===== src/rtl/sync_counter_if.sv =====
// ----------------------------------------------------------------------------
// sync_counter_if : count-enable / count / terminal-count bundle
// Rev 1.0
// ----------------------------------------------------------------------------
`default_nettype none

interface sync_counter_if #(
  parameter int WIDTH = 3
);
  logic             enable;
  logic [WIDTH-1:0] count;
  logic             tc;

  modport master (
    output enable,
    input  count,
    input  tc
  );

  modport slave (
    input  enable,
    output count,
    output tc
  );
endinterface

`default_nettype wire


===== src/rtl/sync_counter.sv =====
// ----------------------------------------------------------------------------
// sync_counter : WIDTH-bit wrapping up-counter with enable, sync reset, tc
// Rev 1.0
// ----------------------------------------------------------------------------
`default_nettype none

module sync_counter #(
  parameter int WIDTH = 3
) (
  input  wire logic      clk,
  input  wire logic      reset,
  sync_counter_if.slave  bus
);

  localparam logic [WIDTH-1:0] c_ALL_ONES = {WIDTH{1'b1}};
  localparam logic [WIDTH-1:0] c_ONE      = {{(WIDTH-1){1'b0}}, 1'b1};

  // Declaration initialiser gives a defined zero before any reset pulse.
  logic [WIDTH-1:0] r_count = '0;
  logic [WIDTH-1:0] w_count_inc;
  logic             w_at_max;

  assign w_count_inc = r_count + c_ONE;
  assign w_at_max    = (r_count == c_ALL_ONES);

  always_ff @(posedge clk) begin
    if (reset) begin
      r_count <= '0;
    end else if (bus.enable) begin
      r_count <= w_count_inc;
    end
  end

  assign bus.count = r_count;
  assign bus.tc    = w_at_max & bus.enable & ~reset;

endmodule

`default_nettype wire


===== src/flat_wrapper.sv =====
// flat-port wrapper written by rule: the top's interface ports become plain ports
module sync_counter_flat 
#(
  parameter int WIDTH = 3
)
  (clk, reset, bus_enable, bus_count, bus_tc);
  sync_counter_if #(.WIDTH(WIDTH)) bus_i ();
  input  wire logic clk;
  input  wire logic reset;
  input wire logic [$bits(bus_i.enable)-1:0] bus_enable;
  output wire logic [$bits(bus_i.count)-1:0] bus_count;
  output wire logic [$bits(bus_i.tc)-1:0] bus_tc;
  assign bus_i.enable = bus_enable;
  assign bus_count = bus_i.count;
  assign bus_tc = bus_i.tc;
  sync_counter #(.WIDTH(WIDTH)) u_core (.clk(clk), .reset(reset), .bus(bus_i));
endmodule

===== config.mk =====
export PLATFORM = ihp-sg13g2
export DESIGN_NAME = sync_counter_flat
export DESIGN_NICKNAME = d
export VERILOG_FILES = /design/src/rtl/sync_counter_if.sv /design/src/rtl/sync_counter.sv /design/src/flat_wrapper.sv
export SDC_FILE = /design/constraint.sdc
export NUM_CORES = 1
export LEC_CHECK = 0
export BUFFER_PORTS_ARGS = -buffer_cell sg13g2_buf_2
export CAP_MARGIN = 20
export CORE_AREA = 22 22 85 88
export CTS_BUF_LIST = sg13g2_buf_2 sg13g2_buf_4 sg13g2_buf_8
export CTS_CLUSTER_DIAMETER = 150
export DETAILED_ROUTE_END_ITERATION = 12
export DIE_AREA = 0 0 107 110
export GPL_TIMING_DRIVEN = 0
export PLACE_DENSITY = 0.3
export SLEW_MARGIN = 20
export SYNTH_ARGS = -nofsm -noshare
export SYNTH_HDL_FRONTEND = slang
export SYNTH_SLANG_ARGS = --single-unit

===== constraint.sdc =====
create_clock -name clk -period 0.8 [get_ports clk]
set_clock_uncertainty 0.05 [all_clocks]
set_input_delay 0.12 -clock clk [delete_from_list [all_inputs] [get_ports clk]]
set_output_delay 0.12 -clock clk [all_outputs]
set_load 0.005 [all_outputs]

==> out/results.txt <==
Outcome: finished, final reports clean
Post-CTS Hold Buffers: 0
Setup TNS Final: 0 ps
Critical path required time: 630 ps
Grt ovf: 0
Reg clk slew, reported paths: 30 ps
CP endpoint kind: output pin
N_diodes: 0
Via density: 3.69
Largest net degree at the start of global routing: 5
Worst-Margin Slew: 126 ps
Die H: 110 um
DRT antenna net count: 0
Final Slew Violations: 0
Total CTS buffers: 3
Distinct cells, synth: 9
Port Buffer Count: 6
CP peak stage delay: 180 ps
Yosys Warn Count: 1
Clock Latency Late Sink: 130 ps
Max-fanout violation count: 0
Vias in the first global route: 122
Layout cell share with drive strength beyond 1: 41.4%
Wirelength per Cell: 20.7 um
Worst slew margin: 95.0%
Die W: 107 um
Final setup viols: 0
Min cycle time layout: 798 ps
Cell Pwr Density: 979 nW/um^2
Global-route wire length before repair: 871 um
Core ar.: 4040 sq um
Final Hold Viols: 0
Standard-cell row count: 17
GRT Total Usage: 0.890%
I/O Pins: 7
Die ar.: 11800 sq um
Placed Area: 319 sq um
Clock sink count: 3
Critical path class: reg2out
DRT Wirelength: 600 um
CTS tree: built
Setup crit start kind: flip-flop
Crit-path slowest cell: dfrbpq_2
DR DRC count: 0
CP bufs+invs: 1
Vias: 107
Top cells by area, synth: dfrbpq_1 59%, xnor2_1 12%, nor2_1 8.7%
Area leader, netlist: dfrbpq_1
Max reg flops: 3
Initial antenna violation count: 0
CP Max Fanout: 2
Tcrit/Tclk final: 99.8%
VDD IR max: 0.00167 V
Lkg Pwr: 225 nW
Syn Inst Count: 14
Mapped Avg Cell Area: 17.9 sq um
FMAX: 1.25 GHz
Top cell family by delay on the critical path: simple AND/OR/NAND/NOR gates
Nets: 33
Unrepaired setup endpoints after global routing: yes
CP arrival: 630 ps
Synthesized area: 250 sq um
FF+latch count, synth: 3
Register area share after synthesis: 58.7%
Yosys top cell area share: 58.7%
Root Driver: buf_2
H-tree Lvls: 1
Worst min path class: in2reg
Max-cap violation count: 0
Gpl congestion: 0.460
DRT iter0 DRCs: 2
CP Cell Sequence: nand3_1, nor3_2, buf_2
TAP cells: 0
Synthesis-to-finish area growth: 53.6%
Maximum buffer depth of the clock tree: 2
Post-route cell area: 385 sq um
Iteration count of the initial detailed-routing pass: 2
PnR Total Power: 377 uW
Initial Utilization: 6.20%
==> per-stage QoR <==
stage                     utilization, %  cells  hold WS (ps)  worst slack, ps
after floorplan                        -     16           126              173
after global placement              7.90     22           226             75.1
after detailed placement            7.90     22           226             70.1
after CTS                           9.16     28          82.4            -58.1
after global routing                9.52     29          92.8            -41.3
final                               9.52     29          93.0             1.99
==> final cells by class <==
| type | count | area, sq um |
|---|---|---|
| tie | 3 | 21.8 |
| inverter | 1 | 5.44 |
| fill | 326 | 3660 |
| clock inverter | 1 | 5.44 |
| clock buffer | 3 | 27.2 |
| multi-input combinational | 9 | 98.0 |
| timing repair buffer | 9 | 76.2 |
| sequential | 3 | 151 |
==> worst register-to-register path, stage by stage, from the launching register on <==
cell	delay, ps
dfrbpq_2	180
nand3_1	130
buf_1	110
xnor2_1	90
nor2_1	60
==> power breakdown <==
| part | internal [mW] | total, mW | switching, mW |
|---|---|---|---|
| registers | 0.218 | 0.221 | 0.00286 |
| clock network | 0.0767 | 0.121 | 0.0443 |
| logic | 0.0170 | 0.0342 | 0.0172 |
==> placed cells by master (no fill, tap or decap) <==
cell / Yosys / final
buf_1: 0 / 3
buf_2: 0 / 9
dfrbpq_1: 3 / 1
dfrbpq_2: 0 / 2
inv_1: 1 / 2
nand2_1: 1 / 1
nand3_1: 1 / 1
nor2_1: 3 / 3
nor3_2: 0 / 1
tiehi: 1 / 3
xnor2_1: 2 / 2
xor2_1: 1 / 1
==> Yosys cell counts, drive strengths merged <==
cell type and instances:
inv 1, nor3 1, xor2 1, tiehi 1, nor2 3, nand3 1, xnor2 2, dfrbpq 3
nand2 1
==> repair_timing <==
action,CTS,global route
pin swaps,2,2
gates resized for setup,2,1
setup buffers,2,1
endpoints found under the setup margin,1,1
==> layer usage <==
| layer | wire (um) | part of all wire (%) | global-route usage [%] |
|---|---|---|---|
| Metal3 | 178 | 30 | 1.15 |
| Metal4 | 0 | 0 | 0 |
| Metal2 | 422 | 70 | 2.57 |
| Metal5 | 0 | 0 | 0 |
==> kinds of logic (layout without fill, tap and decap cells) <==
family / after synthesis / in the layout / synth area share, %
buf+inv: 1 / 14 / 2.17
other cells: 1 / 3 / 2.90
flops: 3 / 3 / 58.7
xor+xnor: 3 / 3 / 17.4
simple gates: 6 / 6 / 18.8
==> worst paths after layout <==
kind	from	end	slack [ps]	cells after the start
hold reg to reg	u_core.bus.count[2]$_SDFFE_PP0P_	u_core.bus.count[2]$_SDFFE_PP0P_	330	3
hold / removal	reset	u_core.bus.count[1]$_SDFFE_PP0P_	90	2
setup / recovery	u_core.bus.count[0]$_SDFFE_PP0P_	bus_tc	2	3
setup reg to reg	u_core.bus.count[0]$_SDFFE_PP0P_	u_core.bus.count[2]$_SDFFE_PP0P_	60	4
Note: power is estimated with default switching activity, not from simulation.
